### config.mk
export PLATFORM = ihp-sg13g2
export DESIGN_NAME = mvm_seq_ctrl
export DESIGN_NICKNAME = d
export VERILOG_FILES = /design/src/rtl/mvm_seq_ctrl.sv
export SDC_FILE = /design/constraint.sdc
export NUM_CORES = 1
export LEC_CHECK = 0
export BUFFER_PORTS_ARGS = -buffer_cell sg13g2_buf_1
export CAP_MARGIN = 20
export CORE_MARGIN = 22
export CORE_UTILIZATION = 35
export CTS_CLUSTER_SIZE = 8
export DETAILED_ROUTE_END_ITERATION = 8
export REMOVE_ABC_BUFFERS = 1
export SLEW_MARGIN = 10
export SYNTH_ARGS = -nofsm -noshare
export SYNTH_HDL_FRONTEND = slang
export SYNTH_SLANG_ARGS = --single-unit
### constraint.sdc
create_clock -name clk -period 1.86 [get_ports clk]
set_input_delay 0.093 -clock clk [delete_from_list [all_inputs] [get_ports clk]]
set_output_delay 0.093 -clock clk [all_outputs]
set_load 0.01 [all_outputs]
### src/rtl/mvm_seq_ctrl.sv
// Address/enable sequencer for the single-MAC matrix-vector datapath.
// Loads A then x under ready/valid, runs K rows of K MACs, then streams y out.
module mvm_seq_ctrl #(
  parameter int unsigned K    = 8,
  parameter int unsigned LOGK = $clog2(K)
) (
  input  logic              clk,
  input  logic              reset,
  input  logic              in_valid,
  output logic              in_ready,
  output logic [2*LOGK-1:0] addr_a,
  output logic              wr_en_a,
  output logic [LOGK-1:0]   addr_x,
  output logic              wr_en_x,
  output logic [LOGK-1:0]   addr_y,
  output logic              wr_en_y,
  output logic              acc_clr,
  output logic              acc_en,
  output logic              out_valid,
  input  logic              out_ready,
  output logic              done,
  output logic              busy
);

  localparam int unsigned     AW     = 2 * LOGK;
  localparam logic [AW-1:0]   A_LAST = AW'(K * K - 1);
  localparam logic [LOGK-1:0] K_LAST = LOGK'(K - 1);

  typedef enum logic [2:0] {
    S_LOAD_A, S_LOAD_X, S_MAC, S_DRAIN, S_WR_Y, S_PRIME, S_OUT, S_DONE
  } state_e;

  state_e          state_q, state_d;
  logic [AW-1:0]   a_cnt_q, a_cnt_d;
  logic [LOGK-1:0] x_cnt_q, x_cnt_d;
  logic [LOGK-1:0] row_q, row_d;
  logic [LOGK-1:0] col_q, col_d;
  logic            drain_q, drain_d;
  logic            iss_q, iss_d;
  logic            acc_en_q, acc_en_d;
  logic [AW-1:0]   addr_a_q, addr_a_d;
  logic [LOGK-1:0] addr_x_q, addr_x_d;
  logic [LOGK-1:0] addr_y_q, addr_y_d;
  logic            wr_en_y_q, wr_en_y_d;
  logic            acc_clr_q, acc_clr_d;
  logic            out_valid_q, out_valid_d;
  logic            done_q, done_d;
  logic            busy_q, busy_d;

  // Write strobes must coincide with the data word, so they follow in_valid directly.
  assign in_ready = !reset && (state_q == S_LOAD_A || state_q == S_LOAD_X);
  assign wr_en_a  = in_ready && in_valid && (state_q == S_LOAD_A);
  assign wr_en_x  = in_ready && in_valid && (state_q == S_LOAD_X);

  assign addr_a    = addr_a_q;
  assign addr_x    = addr_x_q;
  assign addr_y    = addr_y_q;
  assign wr_en_y   = wr_en_y_q;
  assign acc_clr   = acc_clr_q;
  assign acc_en    = acc_en_q;
  assign out_valid = out_valid_q;
  assign done      = done_q;
  assign busy      = busy_q;

  always_comb begin
    state_d  = state_q;
    a_cnt_d  = a_cnt_q;
    x_cnt_d  = x_cnt_q;
    row_d    = row_q;
    col_d    = col_q;
    drain_d  = 1'b0;
    addr_y_d = addr_y_q;

    case (state_q)
      S_LOAD_A: begin
        if (in_valid) begin
          if (a_cnt_q == A_LAST) begin
            a_cnt_d = '0;
            state_d = S_LOAD_X;
          end else begin
            a_cnt_d = a_cnt_q + AW'(1);
          end
        end
      end
      S_LOAD_X: begin
        if (in_valid) begin
          if (x_cnt_q == K_LAST) begin
            x_cnt_d = '0;
            row_d   = '0;
            col_d   = '0;
            state_d = S_MAC;
          end else begin
            x_cnt_d = x_cnt_q + LOGK'(1);
          end
        end
      end
      S_MAC: begin
        addr_y_d = row_q;
        if (col_q == K_LAST) state_d = S_DRAIN;
        else                 col_d   = col_q + LOGK'(1);
      end
      // Two cycles let the last product reach the accumulator.
      S_DRAIN: begin
        drain_d = !drain_q;
        if (drain_q) state_d = S_WR_Y;
      end
      S_WR_Y: begin
        if (row_q == K_LAST) begin
          addr_y_d = '0;
          state_d  = S_PRIME;
        end else begin
          row_d   = row_q + LOGK'(1);
          col_d   = '0;
          state_d = S_MAC;
        end
      end
      S_PRIME: state_d = S_OUT;
      S_OUT: begin
        if (out_ready) begin
          if (addr_y_q == K_LAST) begin
            state_d = S_DONE;
          end else begin
            addr_y_d = addr_y_q + LOGK'(1);
            state_d  = S_PRIME;
          end
        end
      end
      S_DONE: begin
        a_cnt_d  = '0;
        x_cnt_d  = '0;
        row_d    = '0;
        col_d    = '0;
        addr_y_d = '0;
        state_d  = S_LOAD_A;
      end
    endcase

    // Registered outputs are derived from the next state so they align with it.
    addr_a_d = addr_a_q;
    addr_x_d = addr_x_q;
    case (state_d)
      S_LOAD_A: addr_a_d = a_cnt_d;
      S_LOAD_X: addr_x_d = x_cnt_d;
      S_MAC: begin
        addr_a_d = AW'(row_d) * AW'(K) + AW'(col_d);
        addr_x_d = col_d;
      end
      default: ;
    endcase

    iss_d       = (state_q == S_MAC);
    acc_en_d    = iss_q;
    wr_en_y_d   = (state_d == S_WR_Y);
    acc_clr_d   = (state_d == S_LOAD_A) || (state_d == S_LOAD_X) || (state_d == S_WR_Y);
    out_valid_d = (state_d == S_OUT);
    done_d      = (state_d == S_DONE);
    busy_d      = !((state_d == S_LOAD_A) && (a_cnt_d == '0));
  end

  always_ff @(posedge clk) begin
    if (reset) begin
      state_q     <= S_LOAD_A;
      a_cnt_q     <= '0;
      x_cnt_q     <= '0;
      row_q       <= '0;
      col_q       <= '0;
      drain_q     <= 1'b0;
      iss_q       <= 1'b0;
      acc_en_q    <= 1'b0;
      addr_a_q    <= '0;
      addr_x_q    <= '0;
      addr_y_q    <= '0;
      wr_en_y_q   <= 1'b0;
      acc_clr_q   <= 1'b1;
      out_valid_q <= 1'b0;
      done_q      <= 1'b0;
      busy_q      <= 1'b0;
    end else begin
      state_q     <= state_d;
      a_cnt_q     <= a_cnt_d;
      x_cnt_q     <= x_cnt_d;
      row_q       <= row_d;
      col_q       <= col_d;
      drain_q     <= drain_d;
      iss_q       <= iss_d;
      acc_en_q    <= acc_en_d;
      addr_a_q    <= addr_a_d;
      addr_x_q    <= addr_x_d;
      addr_y_q    <= addr_y_d;
      wr_en_y_q   <= wr_en_y_d;
      acc_clr_q   <= acc_clr_d;
      out_valid_q <= out_valid_d;
      done_q      <= done_d;
      busy_q      <= busy_d;
    end
  end

endmodule

Word-level counts from Yosys, hierarchy flattened
Index checks and enable logic that the tools add are counted.

storage, ports and cells
  input port bits = 4
  register bits after elaboration = 38
  word-level logic and storage cells = 93
  output and inout port bits = 21

cells by class
  eq/ne operators = 20
  add/subtract/negate cells = 6
  multiplexer cells = 31
  reduce and logical (&&, ||, !) cells = 19
  bitwise gates (word level) = 1

operators by type and width
  operator                                                          count
  3-bit two-way mux                                                 20
  3-bit == test (second input constant)                             11
  3-bit case mux with 4 select lines                                2
  3-bit case mux with 8 select lines                                1
  6-bit case mux with 2 select lines                                2
  3-bit by 1-bit adder with 3-bit output (second input constant)    4
  6-bit two-way mux                                                 2
  3-bit case mux with 2 select lines                                2
  3-bit by 2-bit == test with 1-bit output (second input constant)  3
  3-bit case mux with 3 select lines                                1
  6-bit by 1-bit adder with 6-bit output (second input constant)    1
  6-bit by 3-bit adder with 6-bit output                            1
  3-bit by 1-bit == test with 1-bit output (second input constant)  2
  6-bit == test (second input constant)                             1
  3-bit zero test                                                   2
  6-bit zero test                                                   1
  2-bit != test (second input constant)                             3
  1-bit logical AND                                                 5
  4-bit AND reduction                                               1
  2-bit nonzero test                                                2
  4-bit nonzero test                                                1
  1-bit zero test                                                   3
  1-bit logical OR                                                  3
  2-bit two-way mux                                                 1
  other kinds (2)                                                   2

Logic depth before layout (Yosys ltp)
Gate-level depths: netlist (run 1).

  depth in word-level cells = 7
  mapped depth = 9
  gate-level depth less buffers = 6

Least setup slack after synthesis (run 1)
No wires, ideal clock.

  kind = register to register
  from = register state_q[1]
  to = register addr_x_q[2], in the netlist addr_x[2]
  arrival = 1.081 ns
  clock period less this slack = 1.215 ns
  setup time = 0.135 ns
  cell stages (with the launch flop) = 9
  path slack = 0.645 ns
  cell sequence = dfrbpq_1 -> or2_1 -> buf_2 -> nor4_2 -> a221oi_1 -> and2_1 -> buf_4 -> and3_1 -> nor4_2

between the ends
  cells in the longest elaborated chain, start to end = 5
  elaborated cells between the ends (all ways) = 22
  those cells by class = eq/ne: 9; mux: 11; reduce/logical: 2

ends and longest elaborated chain
  element                                                                                               line    source
  start: declaration                                                                                    33      state_e state_q, state_d;
  start signal: assignment                                                                              179     state_q <= state_d;
  3-bit two-way mux, on equally long branches                                                           87, 77
  3-bit two-way mux, on equally long branches                                                           86, 76
  3-bit case mux with 8 select lines                                                                    74      case (state_q)
  3-bit by 2-bit == test with 1-bit output or 3-bit by 1-bit == test with 1-bit output (tied branches)  141     case (state_d)
  3-bit case mux with 2 select lines or 2-bit nonzero test (tied branches)                              -
  end signal: assignment                                                                                188     addr_x_q <= addr_x_d;
  end: declaration                                                                                      42      logic [LOGK-1:0] addr_x_q, addr_x_d;

Several ways; a longest one is shown, not always the timed one.
A chain may end at the register's enable or synchronous reset.

Final worst setup path (run 1)
  from = register state_q[1]
  to = register addr_a_q[4], in the netlist addr_a[4]

between the ends
  cells in the longest elaborated chain, start to end = 5
  elaborated cells between the ends (all ways) = 24
  those cells by class = add/sub: 1; eq/ne: 8; mux: 12; reduce/logical: 3

ends and longest elaborated chain
  element                                                                                         line  source
  parallel branches: the longest is 5 deep, another holds 6-bit by 3-bit adder with 6-bit output  -
  end signal: assignment                                                                          187   addr_a_q <= addr_a_d;
  end: declaration                                                                                41    logic [AW-1:0] addr_a_q, addr_a_d;

Parallel ways; which one is timed is not known.

==> results of run 1 <==
-- cells in the final DEF, fill, tap and decap left out, types with 12 or more instances in the layout --
| cell | instances |
|---|---|
| inv_1 | 12 |
| and2_1 | 15 |
| nand3_1 | 13 |
| nor2_1 | 27 |
| a21oi_1 | 19 |
| o21ai_1 | 22 |
| buf_1 | 47 |
| dfrbpq_1 | 38 |
| nor3_1 | 23 |
| nand2_1 | 28 |
| tiehi | 38 |
-- final cells by class --
class                           instances  area, µm²  area share
Multi-Input combinational cell        224       2170       0.446
Tie cell                               38        276      0.0568
Clock buffer                            9        131      0.0269
Inverter                               10       54.4      0.0112
Sequential cell                        38       1860       0.383
Timing Repair Buffer                   48        356      0.0732
Clock inverter                          2       10.9     0.00224
-- path summary, 6_finish.rpt --
kind / endpoint / startpoint / slack, ps / cells after the start
hold / removal: busy / reset / 70 / 2
hold reg to reg: acc_en / acc_en_d / 260 / 1
setup reg to reg: addr_a[4] / state_q[1] / 300 / 8
setup / recovery: addr_a[4] / state_q[1] / 300 / 8
-- where the power goes --
| part | switching, mW | internal (mW) |
|---|---|---|
| Clock | 0.183 | 0.180 |
| Combinational | 0.0364 | 0.0164 |
| Sequential | 0.00477 | 1.11 |
| Total | 0.224 | 1.31 |
-- flip-flops by register name, summed over array words and instances, names as in the netlist --
| register | count |
|---|---|
| state_q | 3 |
| acc_en | 1 |
| a_cnt_q | 6 |
| row_q | 3 |
| drain_q | 1 |
| acc_clr | 1 |
| done | 1 |
| addr_x | 3 |
| addr_a | 6 |
| acc_en_d | 1 |
| x_cnt_q | 3 |
| out_valid | 1 |
| busy | 1 |
| wr_en_y | 1 |
| addr_y | 3 |
| col_q | 3 |
-- layer usage --
layer | part of all wire | GRT usage | wire [µm] | vias up
Metal4 | 0.044 | 0.000580 | 377 | 4
Metal3 | 0.44 | 0.0833 | 3790 | 70
Metal1 | - | - | - | 1173
Metal2 | 0.51 | 0.127 | 4350 | 1021
Metal5 | 0.0060 | 0 | 51 | -
-- cell families (layout without fill, tap and decap cells) --
family | count (synthesis) | in the layout
simple gates | 158 | 158
compound gates | 60 | 60
flops | 38 | 38
buf+inv | 28 | 69
mux | 4 | 4
xor+xnor | 2 | 2
other cells | 1 | 38
-- synth_stat cells (6+ instances only) --
cell / count / area [µm²]
and2_1: 15 / 136
nand2b_1: 9 / 81.6
nand3_1: 13 / 118
nand2_1: 28 / 203
o21ai_1: 22 / 200
buf_1: 8 / 58.1
nor2b_1: 8 / 72.6
nor4_1: 6 / 65.3
inv_1: 10 / 54.4
a22oi_1: 10 / 108
and4_1: 7 / 102
nor2_1: 27 / 196
nor3_1: 23 / 209
a21oi_1: 19 / 172
dfrbpq_1: 38 / 1860
==> impl_metrics.env, run 1 <==
export IMPL_status="finished clean"
export IMPL_num_tap_cells=0
export IMPL_critical_path_slowest_cell="and4_1"
export IMPL_startpoint_type="flip-flop"
export IMPL_routabilityCongestion=0.493
export IMPL_insertion_delay_ps=230
export IMPL_leakage_nw=461
export IMPL_grt_use_total=0.0514
export IMPL_skew_ps=6.17
export IMPL_synth_seq_cells=38
export IMPL_crit_type="flip-flop to flip-flop"
export IMPL_cts_resized=0
export IMPL_setup_tns_ps=0
export IMPL_cp_end_kind="flip-flop"
export IMPL_core_area_um2=12100
export IMPL_num_vias=2268
export IMPL_grt_pass1_vias=2224
export IMPL_dpl_hpwl_mm=6.90
export IMPL_critical_path_buf_inv_count=2
export IMPL_clk_pin_slew_ps=40
export IMPL_die_w_um=155
export IMPL_portBuffers=24
export IMPL_ys_warn_count=1
export IMPL_peakVddDrop_mv=2.99
export IMPL_finish_utilization=0.401
export IMPL_min_period_ps=1560
export IMPL_fin_crit_sh=0.841
export IMPL_worst_slew_pin_slew_ps=338
export IMPL_via_per_inst=6.15
export IMPL_p_per_area_nw_per_um2=316
export IMPL_max_slew_margin=0.865
export IMPL_ant_nets=0
export IMPL_synthCells=291
export IMPL_cts_tree="built"
export IMPL_clockBufferDepth=2
export IMPL_drive_gt1_frac=0.0379
export IMPL_drt_wirelength_per_cell_um=23.2
export IMPL_placed_cell_area_um2=4710
export IMPL_nFillCells=796
export IMPL_hold_path_class="primary input to flip-flop"
export IMPL_cts_sink_count=38
export IMPL_synthXorXnorAreaFrac=0.00679
export IMPL_grt_pass1_wl_mm=13.9
export IMPL_grt_overflow=0
export IMPL_synth_simple_area_share=0.342
export IMPL_finish_instance_area_um2=4860
export IMPL_rows=29
export IMPL_path_common_cell="buf_1"
export IMPL_power_mw=1.53
export IMPL_hold_viol=0
export IMPL_die_h_um=155
export IMPL_ys_flop_type="dfrbpq_1"
export IMPL_initial_utilization=0.353
export IMPL_max_cap_violations=0
export IMPL_synth_comb_area_leader="simple AND/OR/NAND/NOR gates"
export IMPL_cts_root_buf="buf_4"
export IMPL_drc=0
export IMPL_slew_viol_final=0
export IMPL_required_ps=1960
export IMPL_finalWorstSetupSlack_ps=296
export IMPL_area_delta_synth_final_pct=13.6
export IMPL_diodes=0
export IMPL_timing_hold_ws_ps=69.2
export IMPL_avgSynthCellArea_um2=14.7
export IMPL_num_io_pins=25
export IMPL_synth_compound_area_frac=0.141
export IMPL_antenna_found_initial=0
export IMPL_yosys_cell_types_count=31
export IMPL_fin_nets=373
export IMPL_cp_cell_sequence="buf_1 > or2_1 > or3_1 > and4_1 > and2_1 > buf_1 > nand3_1 > a21oi_1"
export IMPL_fmax_mhz=640
export IMPL_drv_fanout=0
export IMPL_stdcell_count=369
export IMPL_cts_setup_buffers=0
export IMPL_slowest_delay_ps=240
export IMPL_cts_buffers=9
export IMPL_yosysSeqAreaShare=0.436
export IMPL_path_max_fanout=8
export IMPL_cp_data_arrival_time_ps=1670
export IMPL_initialDrtViolationCount=189
export IMPL_die_area_um2=23900
export IMPL_htree_num_levels=3
export IMPL_ctsHoldBuffers=0
export IMPL_synth_area_um2=4270
export IMPL_grt_setup_unrepaired="false"
export IMPL_grt_start_max_net_pins=9
export IMPL_routed_wirelength_mm=8.57
export IMPL_pre_cts_ws_ps=306
export IMPL_synthMuxAreaShare=0.0170
export IMPL_path_delay_family="simple AND/OR/NAND/NOR gates"
export IMPL_setup_viol=0
export IMPL_placed_cells=358
export IMPL_first_pass_iters=4
Note: power is estimated with default switching activity, not from simulation.
==> inputs of run 2 (changes only) <==
--- a/config.mk
+++ b/config.mk
@@ -5,6 +5,7 @@
 export SDC_FILE = /design/constraint.sdc
 export NUM_CORES = 1
 export LEC_CHECK = 0
+export ABC_AREA = 1
 export BUFFER_PORTS_ARGS = -buffer_cell sg13g2_buf_1
 export CAP_MARGIN = 20
 export CORE_MARGIN = 22
==> constraint.sdc (replaced) <==
create_clock -name clk -period 1.3 [get_ports clk]
set_input_delay 0.065 -clock clk [delete_from_list [all_inputs] [get_ports clk]]
set_output_delay 0.065 -clock clk [all_outputs]
set_load 0.01 [all_outputs]
==> run 2 against run 1 <==
Flip-flop and latch count unchanged; non-clock buffer count up 74; total power up 43%; die area down 6.9%; register-to-register slack worse by 350 ps; sequential share of layout area down 3.6 points; first-iteration DRC count down 27%; the run now ends with negative setup slack unresolved; highest routed layer is now Metal4.
==> impl_metrics.env, run 2 <==
export IMPL_final_cell_mix="buf_1 (106), tiehi (38), nand2_1 (36), dfrbpq_1 (35), nor2_1 (32)"
export IMPL_startpoint_type="flip-flop"
export IMPL_path_max_fanout=5
export IMPL_drc=0
export IMPL_yosysMostFrequentCell="nand2_1"
export IMPL_grt_overflow=0
export IMPL_num_vias=2173
export IMPL_first_pass_iters=4
export IMPL_synth_simple_area_share=0.330
export IMPL_die_w_um=149
export IMPL_peakVddDrop_mv=11.0
export IMPL_clkPwrFrac=0.241
export IMPL_setup_viol=6
export IMPL_area_delta_synth_final_pct=39.2
export IMPL_num_tap_cells=0
export IMPL_ctsHoldBuffers=0
export IMPL_die_area_um2=22200
export IMPL_ant_nets=0
export IMPL_insertion_delay_ps=230
export IMPL_yosysSeqAreaShare=0.482
export IMPL_clk_pin_slew_ps=40
export IMPL_core_area_um2=10700
export IMPL_setup_tns_ps=-168
export IMPL_cp_cell_sequence="buf_8 > buf_1 > nor3_2 > nand2_2 > nor2_1 > nor2_1 > nand2_1 > nor2_2 > buf_1 > nor2_2 > nand2_1 > a21oi_1 > nor2_1"
export IMPL_status="finished with violations"
export IMPL_leakage_nw=346
export IMPL_timing_hold_ws_ps=107
export IMPL_ys_top_cells_by_count="nand2_1 (48), nor2_1 (40), dfrbpq_1 (38)"
export IMPL_path_common_cell="nor2_1"
export IMPL_rows=27
export IMPL_ys_flop_type="dfrbpq_1"
export IMPL_crit_type="flip-flop to flip-flop"
export IMPL_max_slew_margin=0.912
export IMPL_num_io_pins=25
export IMPL_hold_path_class="primary input to flip-flop"
export IMPL_cts_sink_count=38
export IMPL_dpl_hpwl_mm=6.28
export IMPL_routabilityCongestion=0.486
export IMPL_grt_use_total=0.0517
export IMPL_synth_top_area_share=0.482
export IMPL_required_ps=1420
export IMPL_yosys_cell_types_count=28
export IMPL_final_common_cell="buf_1"
export IMPL_htree_num_levels=3
export IMPL_initialDrtViolationCount=138
export IMPL_routed_wirelength_mm=8.32
export IMPL_violations="negative setup slack"
export IMPL_power_frac_seq=0.724
export IMPL_grt_start_max_net_pins=9
export IMPL_cp_data_arrival_time_ps=1470
export IMPL_via_per_inst=4.94
export IMPL_finalWorstSetupSlack_ps=-53.1
export IMPL_synth_top_cell_by_area="dfrbpq_1"
export IMPL_power_internal_mw=1.87
export IMPL_grt_pass1_wl_mm=12.7
export IMPL_synthMuxAreaShare=0
export IMPL_cp_end_kind="flip-flop"
export IMPL_power_switching_uw=327
export IMPL_fin_nets=444
export IMPL_portBuffers=24
export IMPL_max_cap_violations=0
export IMPL_hold_viol=0
export IMPL_cts_buffers=9
export IMPL_slew_viol_final=0
export IMPL_nFillCells=684
export IMPL_critical_path_slowest_cell="dfrbpq_2"
export IMPL_synthXorXnorAreaFrac=0.00751
export IMPL_multi_input_area_um2=1880
export IMPL_fmax_mhz=739
export IMPL_synth_area_um2=3860
export IMPL_antenna_found_initial=0
export IMPL_synth_compound_area_frac=0.107
export IMPL_clockBufferDepth=2
export IMPL_drt_wirelength_per_cell_um=18.9
export IMPL_skew_ps=5.94
export IMPL_drive_gt1_frac=0.202
export IMPL_grt_setup_unrepaired="true"
export IMPL_synth_comb_area_leader="simple AND/OR/NAND/NOR gates"
export IMPL_placed_cells=403
export IMPL_switching_share=0.148
export IMPL_wl_metal3_mm=3.37
export IMPL_cts_tree="built"
export IMPL_cts_root_buf="buf_4"
export IMPL_power_mw=2.20
export IMPL_slowest_delay_ps=200
export IMPL_worst_slew_pin_slew_ps=221
export IMPL_die_h_um=149
export IMPL_synthCells=275
export IMPL_stdcell_count=440
export IMPL_fin_crit_sh=1.04
export IMPL_avgSynthCellArea_um2=14.1
export IMPL_pwr_share_comb=0.035
export IMPL_min_period_ps=1350
export IMPL_wl_metal2_mm=4.70
export IMPL_synth_area_leaders="dfrbpq_1 (48%), nand2_1 (9.0%), nor2_1 (7.5%)"
export IMPL_grt_pass1_vias=2148
export IMPL_top_layer="Metal4"
export IMPL_regArea_um2=1870
export IMPL_diodes=0
export IMPL_ys_warn_count=1
export IMPL_p_per_area_nw_per_um2=409
export IMPL_drv_fanout=0
export IMPL_synth_seq_cells=38
export IMPL_initial_utilization=0.362
export IMPL_wl_metal4_um=247
## run 2: kinds of logic after synthesis
| kind of cell | after synthesis |
|---|---|
| other | 1 |
| XOR/XNOR | 2 |
| buffers and inverters | 39 |
| flip-flops | 38 |
| AND/OR/NAND/NOR | 151 |
| AO/OA/AOI/OAI | 44 |
## run 2: critical path: cells and delay by family (launching register included)
kind,cells,cell delay (ps)
DFF,1,200
buffers and inverters,3,220
AOI/OAI and AO/OA,1,90
and+or+nand+nor,9,710
## run 2: what timing repair did
item,4_1_cts,5_1_grt
setup buffers,13,13
endpoints found under the setup margin,11,16
resized for setup,11,38
pin swaps,10,19
## run 2: path summary, 6_finish.rpt
path / startpoint / endpoint / slack [ps] / depth (start not counted)
worst max-delay path: state_q[2] / addr_x[1] / -50 / 13
worst min-delay path: reset / row_q[1] / 110 / 2
worst max register to register: state_q[2] / addr_x[1] / -50 / 13
worst min register to register: acc_en_d / acc_en / 260 / 1
## run 2: power groups by stage
stage               logic [mW]  clock network [mW]  registers [mW]
floorplan               0.0355                   0            1.61
global placement        0.0698                   0            1.61
detailed placement      0.0705                   0            1.61
CTS                     0.0708               0.553            1.59
global route            0.0891               0.595            1.59
finish                  0.0779               0.529            1.59
## run 2: per-stage QoR
step,utilization,setup slack (ps),instance area [µm²]
floorplan,-,44.1,4070
global placement,0.449,-77.9,4800
detailed placement,0.449,-125,4800
CTS,0.477,-26.7,5100
global route,0.504,-165,5380
finish,0.504,-53.1,5380
## run 2: metal layers
layer,global-route usage,up-vias
Metal5,0,-
Metal4,0.00127,0
Metal1,-,1209
Metal3,0.0793,39
Metal2,0.133,925
## run 2: cell type report
cell class | instances | area share
timing repair buffer | 122 | 0.184
inverter | 34 | 0.0411
sequential | 38 | 0.347
tie | 38 | 0.0512
clock buffer | 9 | 0.0243
clock inverter | 2 | 0.00202
multi-input combinational | 197 | 0.350
